--- config.mk ---
export PLATFORM = asap7
export DESIGN_NAME = seg_display_sequencer
export DESIGN_NICKNAME = d
export VERILOG_FILES = /design/src/rtl/seg_pkg.sv /design/src/rtl/seg_tick_gen.sv /design/src/rtl/seg_display_sequencer.sv
export SDC_FILE = /design/constraint.sdc
export NUM_CORES = 1
export LEC_CHECK = 0
export BUFFER_PORTS_ARGS = -buffer_cell BUFx4_ASAP7_75t_R
export CAP_MARGIN = 20
export CORE_AREA = 1 1 17.1 12.5
export CORNER = TC
export DETAILED_ROUTE_END_ITERATION = 10
export DIE_AREA = 0 0 18.1 13.5
export PLACE_DENSITY = 0.72
export SETUP_SLACK_MARGIN = 5.0
export SYNTH_ARGS = -nofsm -noshare
export SYNTH_HDL_FRONTEND = slang
export SYNTH_HIERARCHICAL = 1
export SYNTH_MINIMUM_KEEP_SIZE = 0
export SYNTH_SLANG_ARGS = --single-unit
--- constraint.sdc ---
# times in ps, capacitances in fF
create_clock -name clk -period 410 [get_ports clk]
set_input_delay 82 -clock clk [delete_from_list [all_inputs] [get_ports clk]]
set_output_delay 82 -clock clk [all_outputs]
set_load 2 [all_outputs]
--- src/rtl/seg_pkg.sv ---
// Shared types and constants for the seven-segment display sequencer.
// Latency: n/a (declarations and a pure combinational helper).
// Backpressure: n/a.
package seg_pkg;

    typedef enum logic [1:0] {
        IDLE    = 2'd0,
        CONVERT = 2'd1,
        COMMIT  = 2'd2
    } state_t;

    localparam int          NUM_DIGITS = 8;
    localparam int          BCD_DIGITS = 5;
    localparam int          BCD_W      = BCD_DIGITS * 4;
    localparam logic [7:0]  AN_RESET   = 8'b1000_0000;

    // Add-3 correction applied to every BCD nibble that is 5 or more,
    // so that the following left shift carries correctly into the next digit.
    function automatic logic [BCD_W-1:0] bcd_adjust(input logic [BCD_W-1:0] v);
        logic [BCD_W-1:0] r;
        r = v;
        for (int i = 0; i < BCD_DIGITS; i++) begin
            if (r[4*i +: 4] >= 4'd5) begin
                r[4*i +: 4] = r[4*i +: 4] + 4'd3;
            end
        end
        return r;
    endfunction

endpackage

--- src/rtl/seg_tick_gen.sv ---
// Dwell prescaler: one-cycle tick every TICK_DIV clocks, on the wrap cycle.
// Latency: first tick TICK_DIV-1 clocks after reset release (counter starts at 0).
// Backpressure: none, free-running.
module seg_tick_gen #(
    parameter int TICK_DIV = 100000
) (
    input  logic clk,
    input  logic reset,
    output logic tick
);

    localparam int            CW   = (TICK_DIV > 2) ? $clog2(TICK_DIV) : 1;
    localparam logic [CW-1:0] LAST = CW'(TICK_DIV - 1);

    logic [CW-1:0] cnt_q;
    logic [CW-1:0] cnt_d;

    // Count 0..TICK_DIV-1 and wrap; tick marks the last count.
    always_comb begin
        tick  = (cnt_q == LAST);
        cnt_d = tick ? '0 : cnt_q + 1'b1;
    end

    // Counter register.
    always_ff @(posedge clk or negedge reset) begin
        if (!reset) begin
            cnt_q <= '0;
        end else begin
            cnt_q <= cnt_d;
        end
    end

endmodule

--- src/rtl/seg_display_sequencer.sv ---
// Converts a 16-bit switch value to 5 BCD digits (shift-add-3) and scans 8 digit positions.
// Latency: done 17 clocks after the load edge; scan outputs show the new value one clock later.
// Backpressure: load while busy is held in a one-deep pending slot, newest value wins.
module seg_display_sequencer
    import seg_pkg::*;
#(
    parameter int TICK_DIV = 100000
) (
    input  logic        clk,
    input  logic        reset,
    input  logic [15:0] sw,
    input  logic        load,
    output logic        busy,
    output logic        done,
    output logic [7:0]  an_sel,
    output logic [3:0]  opcode,
    output logic        blank_dec
);

    logic tick;

    seg_tick_gen #(.TICK_DIV(TICK_DIV)) u_tick (
        .clk   (clk),
        .reset (reset),
        .tick  (tick)
    );

    state_t           state_q,    state_d;
    logic [15:0]      bin_sr_q,   bin_sr_d;
    logic [BCD_W-1:0] bcd_q,      bcd_d;
    logic [3:0]       cnt_q,      cnt_d;
    logic             pend_vld_q, pend_vld_d;
    logic [15:0]      pend_val_q, pend_val_d;
    logic [BCD_W-1:0] disp_bcd_q, disp_bcd_d;
    logic             done_q,     done_d;
    logic [7:0]       an_sel_q,   an_sel_d;
    logic [3:0]       opcode_q,   opcode_d;
    logic             blank_q,    blank_d;
    logic [BCD_W-1:0] adj;
    logic [BCD_W-1:0] hi;

    // Conversion FSM, pending slot and display commit.
    always_comb begin
        state_d    = state_q;
        bin_sr_d   = bin_sr_q;
        bcd_d      = bcd_q;
        cnt_d      = cnt_q;
        pend_vld_d = pend_vld_q;
        pend_val_d = pend_val_q;
        disp_bcd_d = disp_bcd_q;
        done_d     = 1'b0;
        adj        = '0;
        case (state_q)
            IDLE: begin
                // A slot filled during the final COMMIT is drained from here.
                if (load) begin
                    bin_sr_d   = sw;
                    bcd_d      = '0;
                    cnt_d      = '0;
                    pend_vld_d = 1'b0;
                    state_d    = CONVERT;
                end else if (pend_vld_q) begin
                    bin_sr_d   = pend_val_q;
                    bcd_d      = '0;
                    cnt_d      = '0;
                    pend_vld_d = 1'b0;
                    state_d    = CONVERT;
                end
            end
            CONVERT: begin
                adj               = bcd_adjust(bcd_q);
                {bcd_d, bin_sr_d} = {adj, bin_sr_q} << 1;
                cnt_d             = cnt_q + 4'd1;
                if (cnt_q == 4'd15) begin
                    state_d = COMMIT;
                end
                if (load) begin
                    pend_vld_d = 1'b1;
                    pend_val_d = sw;
                end
            end
            COMMIT: begin
                disp_bcd_d = bcd_q;
                done_d     = 1'b1;
                if (pend_vld_q) begin
                    bin_sr_d   = pend_val_q;
                    bcd_d      = '0;
                    cnt_d      = '0;
                    pend_vld_d = 1'b0;
                    state_d    = CONVERT;
                end else begin
                    state_d = IDLE;
                end
                // A load this cycle is kept even when the old slot is consumed.
                if (load) begin
                    pend_vld_d = 1'b1;
                    pend_val_d = sw;
                end
            end
            default: begin
                state_d = IDLE;
            end
        endcase
    end

    // Scan: rotate on tick and derive digit code / blank from the select being loaded.
    always_comb begin
        an_sel_d = tick ? {an_sel_q[0], an_sel_q[7:1]} : an_sel_q;
        opcode_d = 4'd0;
        blank_d  = 1'b0;
        hi       = '0;
        for (int i = 0; i < NUM_DIGITS; i++) begin
            if (an_sel_d[i]) begin
                hi       = disp_bcd_q >> (4 * i);
                opcode_d = hi[3:0];
                blank_d  = (i != 0) && (hi == '0);
            end
        end
    end

    // State and datapath registers.
    always_ff @(posedge clk or negedge reset) begin
        if (!reset) begin
            state_q    <= IDLE;
            bin_sr_q   <= '0;
            bcd_q      <= '0;
            cnt_q      <= '0;
            pend_vld_q <= 1'b0;
            pend_val_q <= '0;
            disp_bcd_q <= '0;
            done_q     <= 1'b0;
            an_sel_q   <= AN_RESET;
            opcode_q   <= 4'd0;
            blank_q    <= 1'b1;
        end else begin
            state_q    <= state_d;
            bin_sr_q   <= bin_sr_d;
            bcd_q      <= bcd_d;
            cnt_q      <= cnt_d;
            pend_vld_q <= pend_vld_d;
            pend_val_q <= pend_val_d;
            disp_bcd_q <= disp_bcd_d;
            done_q     <= done_d;
            an_sel_q   <= an_sel_d;
            opcode_q   <= opcode_d;
            blank_q    <= blank_d;
        end
    end

    assign busy      = (state_q != IDLE) | pend_vld_q;
    assign done      = done_q;
    assign an_sel    = an_sel_q;
    assign opcode    = opcode_q;
    assign blank_dec = blank_q;

endmodule

==> metrics.md, run 1 <==
| Metric | Value |
|---|---|
| Crit path max fanout | `8` |
| IO Port Bufs | `33` |
| Final Skew | `5.42 ps` |
| Req. time, crit path | `459 ps` |
| Num ports | `34` |
| CTS tree | `built` |
| Slew HR | `41.9%` |
| Final-report max-slew violation count | `0` |
| H-Tree Depth | `3` |
| Setup violations, final | `0` |
| Detailed Routing Iterations Pass 1 | `4` |
| P per Cell Area | `12900 nW/um2` |
| Layout overhead on the synthesized area | `14.0%` |
| Tcrit/Tclk final | `95.0%` |
| Highest Signal Layer | `M6` |
| Vias in the first global route | `4780` |
| Total CTS buffers | `9` |
| Cell area after layout | `91.3 um2` |
| Share of layout cells above drive strength 1 | `about 22%` |
| Largest area contributor in the netlist | `DFFASRHQNx1` |
| Worst-Skew Late Latency | `about 69 ps` |
| Synthesized instance count | `~500` |
| First-pass GRT wire length | `2280 um` |
| Flops & latches, synth | `110` |
| Final Wtd Congestion | `0.584` |
| Worst Tran Pin Value | `between 150 and 200 ps` |
| Total gr overflow | `0` |
| Fmax | `2.57 GHz` |
| Distinct cells, synth | `36` |
| Most frequent cells in the layout | `DFFASRHQNx1 (110), TIEHIx1 (110), INVx1 (53)` |
| Setup slack after layout | `20.3 ps` |
| Synth area leaders | `DFFASRHQNx1 (52%), OAI22x1 (4.7%), AO21x1 (4.4%), NOR2x1 (3.7%), OA21x2 (3.3%)` |
| MaxCap Viol Count | `0` |
| DRT M2 WL | `544 um` |
| Setup CP Type | `flip-flop to flip-flop` |
| Antenna viol nets, final | `0` |
| M4 Routed Length | `106 um` |
| Largest net degree at the start of global routing | `69` |
| Core box area | `182 um2` |
| Yosys top cell area share | `between 50% and 60%` |
| Sequential fraction of the synthesis area | `52.0%` |
| DP Wirelength | `between 900 and 1000 um` |
| Clock sink count | `110` |
| Die area | `around 240 um2` |
| Routed len/inst | `1.92 um` |
| CP endpoint | `opcode[0]` |
| Rows | `42` |
| Critical R2R Launch | `u_tick/cnt_q[12]` |
| Die Wd | `between 15 and 20 um` |
| Cell Area, Synth | `80.1 um2` |
| Residual DRC | `0` |
| Crit. Startpoint | `u_tick/cnt_q[12]` |
| Final Power | `1.18 mW` |
| Startpoint class of the critical path | `flip-flop` |
| DR iter-0 viols | `225` |
| Arr. time, crit path | `439 ps` |
| WL M3 | `683 um` |
| Setup WS pre-CTS | `25.0 ps` |
| Post-CTS Setup Bufs | `0` |
| Die Span Y | `13.5 um` |
| Starting Density | `about 44%` |
| Root buffer cell | `BUFx4` |
| Placed inst area | `~90 um2` |
| Worst r2r dst | `opcode[0]` |
| Setup_tns | `0 ps` |
| CP Capture Type | `flip-flop` |
| CTS max path bufs | `2` |
| Fin nets | `649` |
| R2r worst-path depth | `9` |
| Vias per inst | `7.24` |
| Post-CTS sizing | `0` |
| Syn. warnings | `33` |
| Run status | `finished clean` |
| GRT Overall Usage | `7.11%` |
| RSZ-0062 raised after global routing | `false` |
| Peak VDD IR | `0.00602 V` |
| Min cycle time layout | `390 ps` |
| Mean Syn Cell Area | `between 0.15 and 0.2 um2` |
| Tightest Hold Check Type | `input port to flip-flop` |
| Pleak | `61.5 nW` |
| Vias post-DR | `between 5000 and 6000` |
| Hold_buf cts | `0` |
| Antenna Cells | `0` |
| CTS clk-pin slew, worst paths | `37 ps` |
| Final hold vios | `0` |
| DRT Wirelength | `1380 um` |
| Reg2reg setup slack | `20 ps` |
## logic make-up (layout without fill, tap and decap cells)
logic type	after synthesis	count (layout)	synth area share, %
adder cells (fa/ha/maj)	1	1	0.164
AO/OA/AOI/OAI	157	157	23.7
flip-flops	110	110	52.0
other	2	110	0.109
AND/OR/NAND/NOR	126	126	14.2
XOR/XNOR	15	15	3.00
buffers and inverters	90	116	6.79
## power breakdown
part           switching (mW)  internal [mW]  leakage, nW
Sequential              0.121          0.401         17.4
Combinational           0.239          0.240         41.9
Clock                   0.123         0.0540         2.22
Total                   0.483          0.695         61.5
## Yosys cell counts, drive strengths merged
| library cell | n |
|---|---|
| AND2 | 7 |
| AND3 | 21 |
| AND4 | 5 |
| AND5 | 2 |
| AO21 | 40 |
| AO221 | 5 |
| AO32 | 5 |
| AOI21 | 18 |
| AOI211 | 1 |
| AOI221 | 4 |
| BUF | 35 |
| DFFASRHQN | 110 |
| INV | 55 |
| MAJ | 1 |
| NAND2 | 25 |
| NOR2 | 34 |
| OA21 | 26 |
| OA211 | 5 |
| OA22 | 1 |
| OA222 | 15 |
| OAI21 | 11 |
| OAI22 | 26 |
| OR2 | 5 |
| OR3 | 19 |
| OR4 | 6 |
| OR5 | 2 |
| TIEHI | 2 |
| XNOR2 | 10 |
| XOR2 | 5 |
## area by class of cell
cell class	count	area, um2
Tie cell	110	4.81
Tap cell	84	2.45
Multi-Input combinational cell	299	32.9
Fill cell	868	90.6
Clock inverter	7	1.63
Clock buffer	9	0.919
Inverter	55	2.48
Timing Repair Buffer	45	4.42
Sequential cell	110	41.7
## critical path, stage by stage, from the launching register on
cell and delay, ps:
DFFASRHQNx1 78, AND4x1 37, AND4x1 31, AND5x1 60, BUFx3 36, AND2x2 22
AO21x1 25, INVx1 25, AO221x1 37, AOI221x1 16
## per-layer routing
metal / global-route usage [%] / vias up
M1: - / 1900
M3: 13.9 / 254
M4: 1.85 / 40
M2: 17.1 / 3009
M7: 0 / -
M5: 2.07 / 2
M6: 0 / 0
## registers in the layout, summed over array words and instances (netlist names)
register,cells
bcd_q,20
disp_bcd_q,20
u_tick/cnt_q,17
bin_sr_q,16
pend_val_q,16
an_sel,8
cnt_q,4
opcode,4
state_q,2
blank_dec,1
done,1
pend_vld_q,1
## metrics by stage
| step | instances | hold WS [ps] | utilization, % |
|---|---|---|---|
| after floorplan | 609 | 54.2 | - |
| after global placement | 703 | 55.5 | 48.8 |
| after detailed placement | 703 | 56.2 | 48.8 |
| after CTS | 719 | 30.2 | 50.2 |
| after global routing | 719 | 26.2 | 50.2 |
| final | 719 | 32.7 | 50.2 |
## worst min path at each step
stage,from,end,cells after the start
6_report,sw[14],pend_val_q[14],2
5_1_grt,sw[14],pend_val_q[14],2
4_1_cts,sw[14],pend_val_q[14],2
3_5_place_dp,bin_sr_q[12],bin_sr_q[12],1
3_3_place_gp,bin_sr_q[12],bin_sr_q[12],1
2_1_floorplan,bin_sr_q[0],bin_sr_q[0],1
Power figures use the tool's default switching activity.
==> inputs of run 2 (changes only) <==
--- a/config.mk
+++ b/config.mk
@@ -11,7 +11,6 @@
 export CORNER = TC
 export DETAILED_ROUTE_END_ITERATION = 10
 export DIE_AREA = 0 0 18.1 13.5
-export PLACE_DENSITY = 0.72
 export SETUP_SLACK_MARGIN = 5.0
 export SYNTH_ARGS = -nofsm -noshare
 export SYNTH_HDL_FRONTEND = slang
==> metrics.md, run 2 (synthesis results as in run 1) <==
| Metric | Value |
|---|---|
| Layout overhead on the synthesized area | `13.3%` |
| Worst r2r dst | `opcode[1]` |
| Rows | `42` |
| Critical Path, Cell by Cell | `OR5x1 > NOR2x1 > AND5x1 > BUFx3 > AND2x2 > AO21x1 > INVx1 > AO221x1 > AOI221x1` |
| Switching power | `481 uW` |
| Die Wd | `between 15 and 20 um` |
| Crit. Startpoint | `u_tick/cnt_q[2]` |
| GRT Overall Usage | `between 7 and 8%` |
| P per Cell Area | `13000 nW/um2` |
| Fmax | `between 2 and 3 GHz` |
| Most frequent cells in the layout | `DFFASRHQNx1 (110), TIEHIx1 (110), INVx1 (53)` |
| Crit-path slowest cell | `DFFASRHQNx1` |
| First-pass GRT wire length | `2350 um` |
| RSZ-0062 raised after global routing | `false` |
| Critical R2R Launch | `u_tick/cnt_q[2]` |
| Combinational fraction of design power | `40.7%` |
| Total gr overflow | `0` |
| Final-report max-slew violation count | `0` |
| Vias in the first global route | `about 4700` |
| CTS clk-pin slew, worst paths | `33 ps` |
| Peak VDD IR | `between 0.007 and 0.008 V` |
| Clock share of power | `~15%` |
| Tightest Hold Check Type | `input port to asynchronous set/reset pin` |
| DR iter-0 viols | `132` |
| Sequential share of power | `roughly 45%` |
| Slew HR | `40.8%` |
| DP Wirelength | `1030 um` |
| Detailed Routing Iterations Pass 1 | `4` |
| Regs by FF count | `bcd_q: 20 flops, disp_bcd_q: 20 flops, u_tick/cnt_q: 17 flops` |
| Reg2reg setup slack | `16 ps` |
| Sw frac | `40.9%` |
| MaxCap Viol Count | `0` |
| CP endpoint | `opcode[1]` |
| Arr. time, crit path | `444 ps` |
| Final Wtd Congestion | `0.600` |
| Run status | `finished clean` |
| Final Power | `1.18 mW` |
| Worst Tran Pin Value | `190 ps` |
| H-Tree Depth | `3` |
| DRT Wirelength | `1460 um` |
| Startpoint class of the critical path | `flip-flop` |
| Largest net degree at the start of global routing | `63` |
| Setup_tns | `0 ps` |
| Register area | `41.7 um2` |
| Final Skew | `approximately 9.2 ps` |
| Hold_buf cts | `0` |
| R2r worst-path depth | `9` |
| Min cycle time layout | `394 ps` |
| Residual DRC | `0` |
| Final hold vios | `0` |
| Die area | `~240 um2` |
| Core box area | `between 150 and 200 um2` |
| Post-CTS Setup Bufs | `0` |
| Total CTS buffers | `9` |
| Setup CP Type | `flip-flop to flip-flop` |
| Routed len/inst | `2.03 um` |
| Antenna Cells | `0` |
| Post-CTS sizing | `0` |
| Req. time, crit path | `460 ps` |
| Root buffer cell | `BUFx4` |
| CTS tree | `built` |
| Tcrit/Tclk final | `96.2%` |
| Antenna viol nets, final | `0` |
| Num ports | `34` |
| Area occupied by multi-input gates | `32.9 um2` |
| Share of layout cells above drive strength 1 | `22.0%` |
| Vias per inst | `7.32` |
| IO Port Bufs | `33` |
| Setup violations, final | `0` |
| Starting Density | `44.1%` |
| Fin nets | `~650` |
| Die Span Y | `roughly 14 um` |
| Pleak | `about 60 nW` |
| Crit path max fanout | `11` |
| CP Capture Type | `flip-flop` |
| Critical path's largest stage delay | `74 ps` |
| Clock sink count | `110` |
| Vias post-DR | `around 5300` |
| CTS max path bufs | `2` |
| Pint | `696 uW` |
| Fill count | `roughly 910` |
| Worst-Skew Late Latency | `74 ps` |
[run 2: cell types whose count changed in the layout (fill, tap and decap cells not counted), sizes merged]
cell	change
INV	+3
CKINVDC	-3
[run 2: how the worst min path moves through the flow]
stage	startpoint	to	slack, ps	cells after the start
finish	reset	bcd_q[3]	26	1
detailed placement	bin_sr_q[13]	bin_sr_q[13]	56	1
floorplan	bin_sr_q[0]	bin_sr_q[0]	54	1
global placement	bin_sr_q[13]	bin_sr_q[13]	56	1
CTS	sw[1]	pend_val_q[1]	30	2
global route	reset	bcd_q[3]	24	1
[run 2: cell type report]
class	instances	area share (%)
Timing Repair Buffer	45	4.99
Multi-Input combinational cell	299	36.2
Clock buffer	9	1.01
Inverter	55	2.73
Clock inverter	7	1.11
Tap cell	84	2.70
Sequential cell	110	45.9
Tie cell	110	5.30
[run 2: power groups by stage]
stage | sequential [mW] | combinational (mW) | clock, mW
3_3_place_gp | 0.533 | 0.474 | 0
2_1_floorplan | 0.487 | 0.485 | 0
5_1_grt | 0.535 | 0.507 | 0.184
3_5_place_dp | 0.535 | 0.479 | 0
4_1_cts | 0.526 | 0.481 | 0.176
6_report | 0.526 | 0.479 | 0.172
[run 2: per-stage QoR]
stage	util [%]	worst slack, ps	area, um2	std cells	hold slack, ps
after detailed placement	48.9	21.8	88.9	703	56.1
final	49.9	15.6	90.8	719	26.0
after global routing	49.9	6.33	90.8	719	24.5
after global placement	48.9	25.4	88.9	703	55.6
after floorplan	-	23.7	84.8	609	54.2
after CTS	49.9	16.8	90.8	719	29.5
[run 2: per-layer routing]
metal,wire (um),global-route usage (%)
M2,676,20.4
M3,634,12.7
M4,118,2.50
M5,31,1.66
M6,0,0
M7,0,0
[run 2: worst max-delay path, delay by kind of cell, from the launching register on]
| family | cells | cell delay, ps |
|---|---|---|
| buf+inv | 2 | 65 |
| simple gates | 4 | 151 |
| flops | 1 | 74 |
| compound gates | 3 | 82 |
==> inputs of run 3 (changes only) <==
--- a/config.mk
+++ b/config.mk
@@ -7,10 +7,13 @@
 export LEC_CHECK = 0
 export BUFFER_PORTS_ARGS = -buffer_cell BUFx4_ASAP7_75t_R
 export CAP_MARGIN = 20
+export CELL_PAD_IN_SITES_DETAIL_PLACEMENT = 0
+export CELL_PAD_IN_SITES_GLOBAL_PLACEMENT = 1
 export CORE_AREA = 1 1 17.1 12.5
 export CORNER = TC
 export DETAILED_ROUTE_END_ITERATION = 10
 export DIE_AREA = 0 0 18.1 13.5
+export PLACE_DENSITY_LB_ADDON = 0.1
 export SETUP_SLACK_MARGIN = 5.0
 export SYNTH_ARGS = -nofsm -noshare
 export SYNTH_HDL_FRONTEND = slang
==> metrics.md, run 3 (synthesis results as in run 1) <==
| Metric | Value |
|---|---|
| Run status | `finished clean` |
| Share of layout cells above drive strength 1 | `21.9%` |
| CTS tree | `built` |
| Layout overhead on the synthesized area | `13.1%` |
| Most used cell, CP | `AND4x1` |
| Rows | `42` |
| Fmax | `2.57 GHz` |
| Tcrit/Tclk final | `95.0%` |
| CTS clk-pin slew, worst paths | `around 30 ps` |
| Regs by FF count | `bcd_q: 20 flops, disp_bcd_q: 20 flops, u_tick/cnt_q: 17 flops` |
| Critical path's largest stage delay | `78 ps` |
| Worst Tran Pin Value | `~180 ps` |
| Total gr overflow | `0` |
| DP Wirelength | `981 um` |
| Setup slack after layout | `20.6 ps` |
| Placed inst area | `between 80 and 90 um2` |
| Final Skew | `between 6 and 7 ps` |
| DR iter-0 viols | `176` |
| Final hold vios | `0` |
| Vias per inst | `roughly 7` |
| Final Power | `1.18 mW` |
| Crit-path slowest cell | `DFFASRHQNx1` |
| Crit path max fanout | `9` |
| Antenna viol nets, final | `0` |
| Root buffer cell | `BUFx4` |
| Critical Path, Cell by Cell | `AND4x1 > AND4x1 > AND5x1 > BUFx3 > AND2x2 > AO21x1 > INVx1 > AO221x1 > AOI221x1` |
| Combinational fraction of design power | `41.1%` |
| Final Wtd Congestion | `0.552` |
| Total CTS buffers | `9` |
| Setup CP Type | `flip-flop to flip-flop` |
| WL M3 | `roughly 660 um` |
| Pleak | `61.7 nW` |
| Slew HR | `between 40% and 50%` |
| Post-CTS sizing | `0` |
| Area occupied by multi-input gates | `roughly 33 um2` |
| Post-CTS Setup Bufs | `0` |
| IO Port Bufs | `33` |
| CTS max path bufs | `2` |
| Startpoint class of the critical path | `flip-flop` |
| RSZ-0062 raised after global routing | `false` |
| Pint | `714 uW` |
| Setup WS pre-CTS | `22.0 ps` |
| Starting Density | `44.1%` |
| CP Capture Type | `flip-flop` |
| Vias post-DR | `5169` |
| Final-report max-slew violation count | `0` |
| Cell area after layout | `just over 90 um2` |
| H-Tree Depth | `3` |
| Antenna Cells | `0` |
| Detailed Routing Iterations Pass 1 | `4` |
| GRT Overall Usage | `7.35%` |
| Clock sink count | `110` |
| Min cycle time layout | `389 ps` |
| Worst r2r dst | `opcode[3]` |
| Req. time, crit path | `456 ps` |
| Tightest Hold Check Type | `input port to asynchronous set/reset pin` |
| Fill count | `959` |
| Residual DRC | `0` |
| Non-Filler Instances | `718` |
| Vias in the first global route | `4639` |
| Critical R2R Launch | `u_tick/cnt_q[12]` |
| Core box area | `~180 um2` |
| MaxCap Viol Count | `0` |
| R2r worst-path depth | `9` |
| Sequential share of power | `44.1%` |
| DRT Wirelength | `1440 um` |
| Register area | `approximately 42 um2` |
| DRT M2 WL | `650 um` |
| Crit. Startpoint | `u_tick/cnt_q[12]` |
| Die Wd | `18.1 um` |
| Die area | `244 um2` |
| Fin nets | `~650` |
| P per Cell Area | `13000 nW/um2` |
| Worst-Skew Late Latency | `68 ps` |
| Routed len/inst | `around 2.0 um` |
| Cells after DPL | `701` |
| Setup violations, final | `0` |
| Clock share of power | `14.8%` |
| Arr. time, crit path | `about 440 ps` |
| Num ports | `34` |
| Most frequent cells in the layout | `DFFASRHQNx1 (110), TIEHIx1 (110), INVx1 (53)` |
| Reg2reg setup slack | `approximately 21 ps` |
| First-pass GRT wire length | `2330 um` |
| Setup_tns | `0 ps` |
| Hold_buf cts | `0` |
| Largest net degree at the start of global routing | `65` |
| Switching power | `464 uW` |
| Peak VDD IR | `0.00643 V` |
| Sw frac | `39.4%` |
| M4 Routed Length | `102 um` |
| Die Span Y | `around 14 um` |
## run 3: cell types whose count changed in the layout (fill, tap and decap cells not counted), sizes merged
cell and delta:
INV -2, CKINVDC -1, BUF +2
## run 3: layout make-up
class	instances	area share, %
Clock buffer	12	1.63
Tie cell	110	5.31
Clock inverter	4	0.370
Multi-Input combinational cell	299	36.3
Timing Repair Buffer	44	4.91
Inverter	55	2.74
Sequential cell	110	46.0
Tap cell	84	2.70
## run 3: power groups by stage
stage	clock network [mW]	logic (mW)	registers (mW)
4_1_cts	0.179	0.484	0.521
3_5_place_dp	0	0.483	0.529
5_1_grt	0.188	0.510	0.529
2_1_floorplan	0	0.485	0.487
3_3_place_gp	0	0.478	0.528
6_report	0.175	0.484	0.520
## run 3: worst max-delay path, delay by kind of cell (launching register included)
kind                   cells  cell delay, ps
buffers and inverters      2              61
AND/OR/NAND/NOR            4             145
AO/OA/AOI/OAI              3              81
flip-flops                 1              78
## run 3: worst max-delay path by stage
stage	to	slack [ps]
global placement	opcode[1]	28
CTS	opcode[3]	19
detailed placement	opcode[3]	22
global route	opcode[3]	8
floorplan	opcode[0]	24
finish	opcode[3]	21
## run 3: through the flow
| step | utilization, % | hold WS (ps) |
|---|---|---|
| after floorplan | - | 54.2 |
| final | 49.8 | 32.1 |
| after detailed placement | 48.8 | 56.4 |
| after CTS | 49.8 | 34.4 |
| after global placement | 48.8 | 55.8 |
| after global routing | 49.8 | 31.1 |
## run 3: routing by layer
layer / vias up / GRT usage [%] / share of wire [%]
M4: 32 / 2.24 / 7.1
M3: 210 / 13.3 / 46
M6: 0 / 0 / 0
M1: 1898 / - / -
M5: 0 / 1.56 / 1.9
M2: 3029 / 19.2 / 45
M7: - / 0 / 0
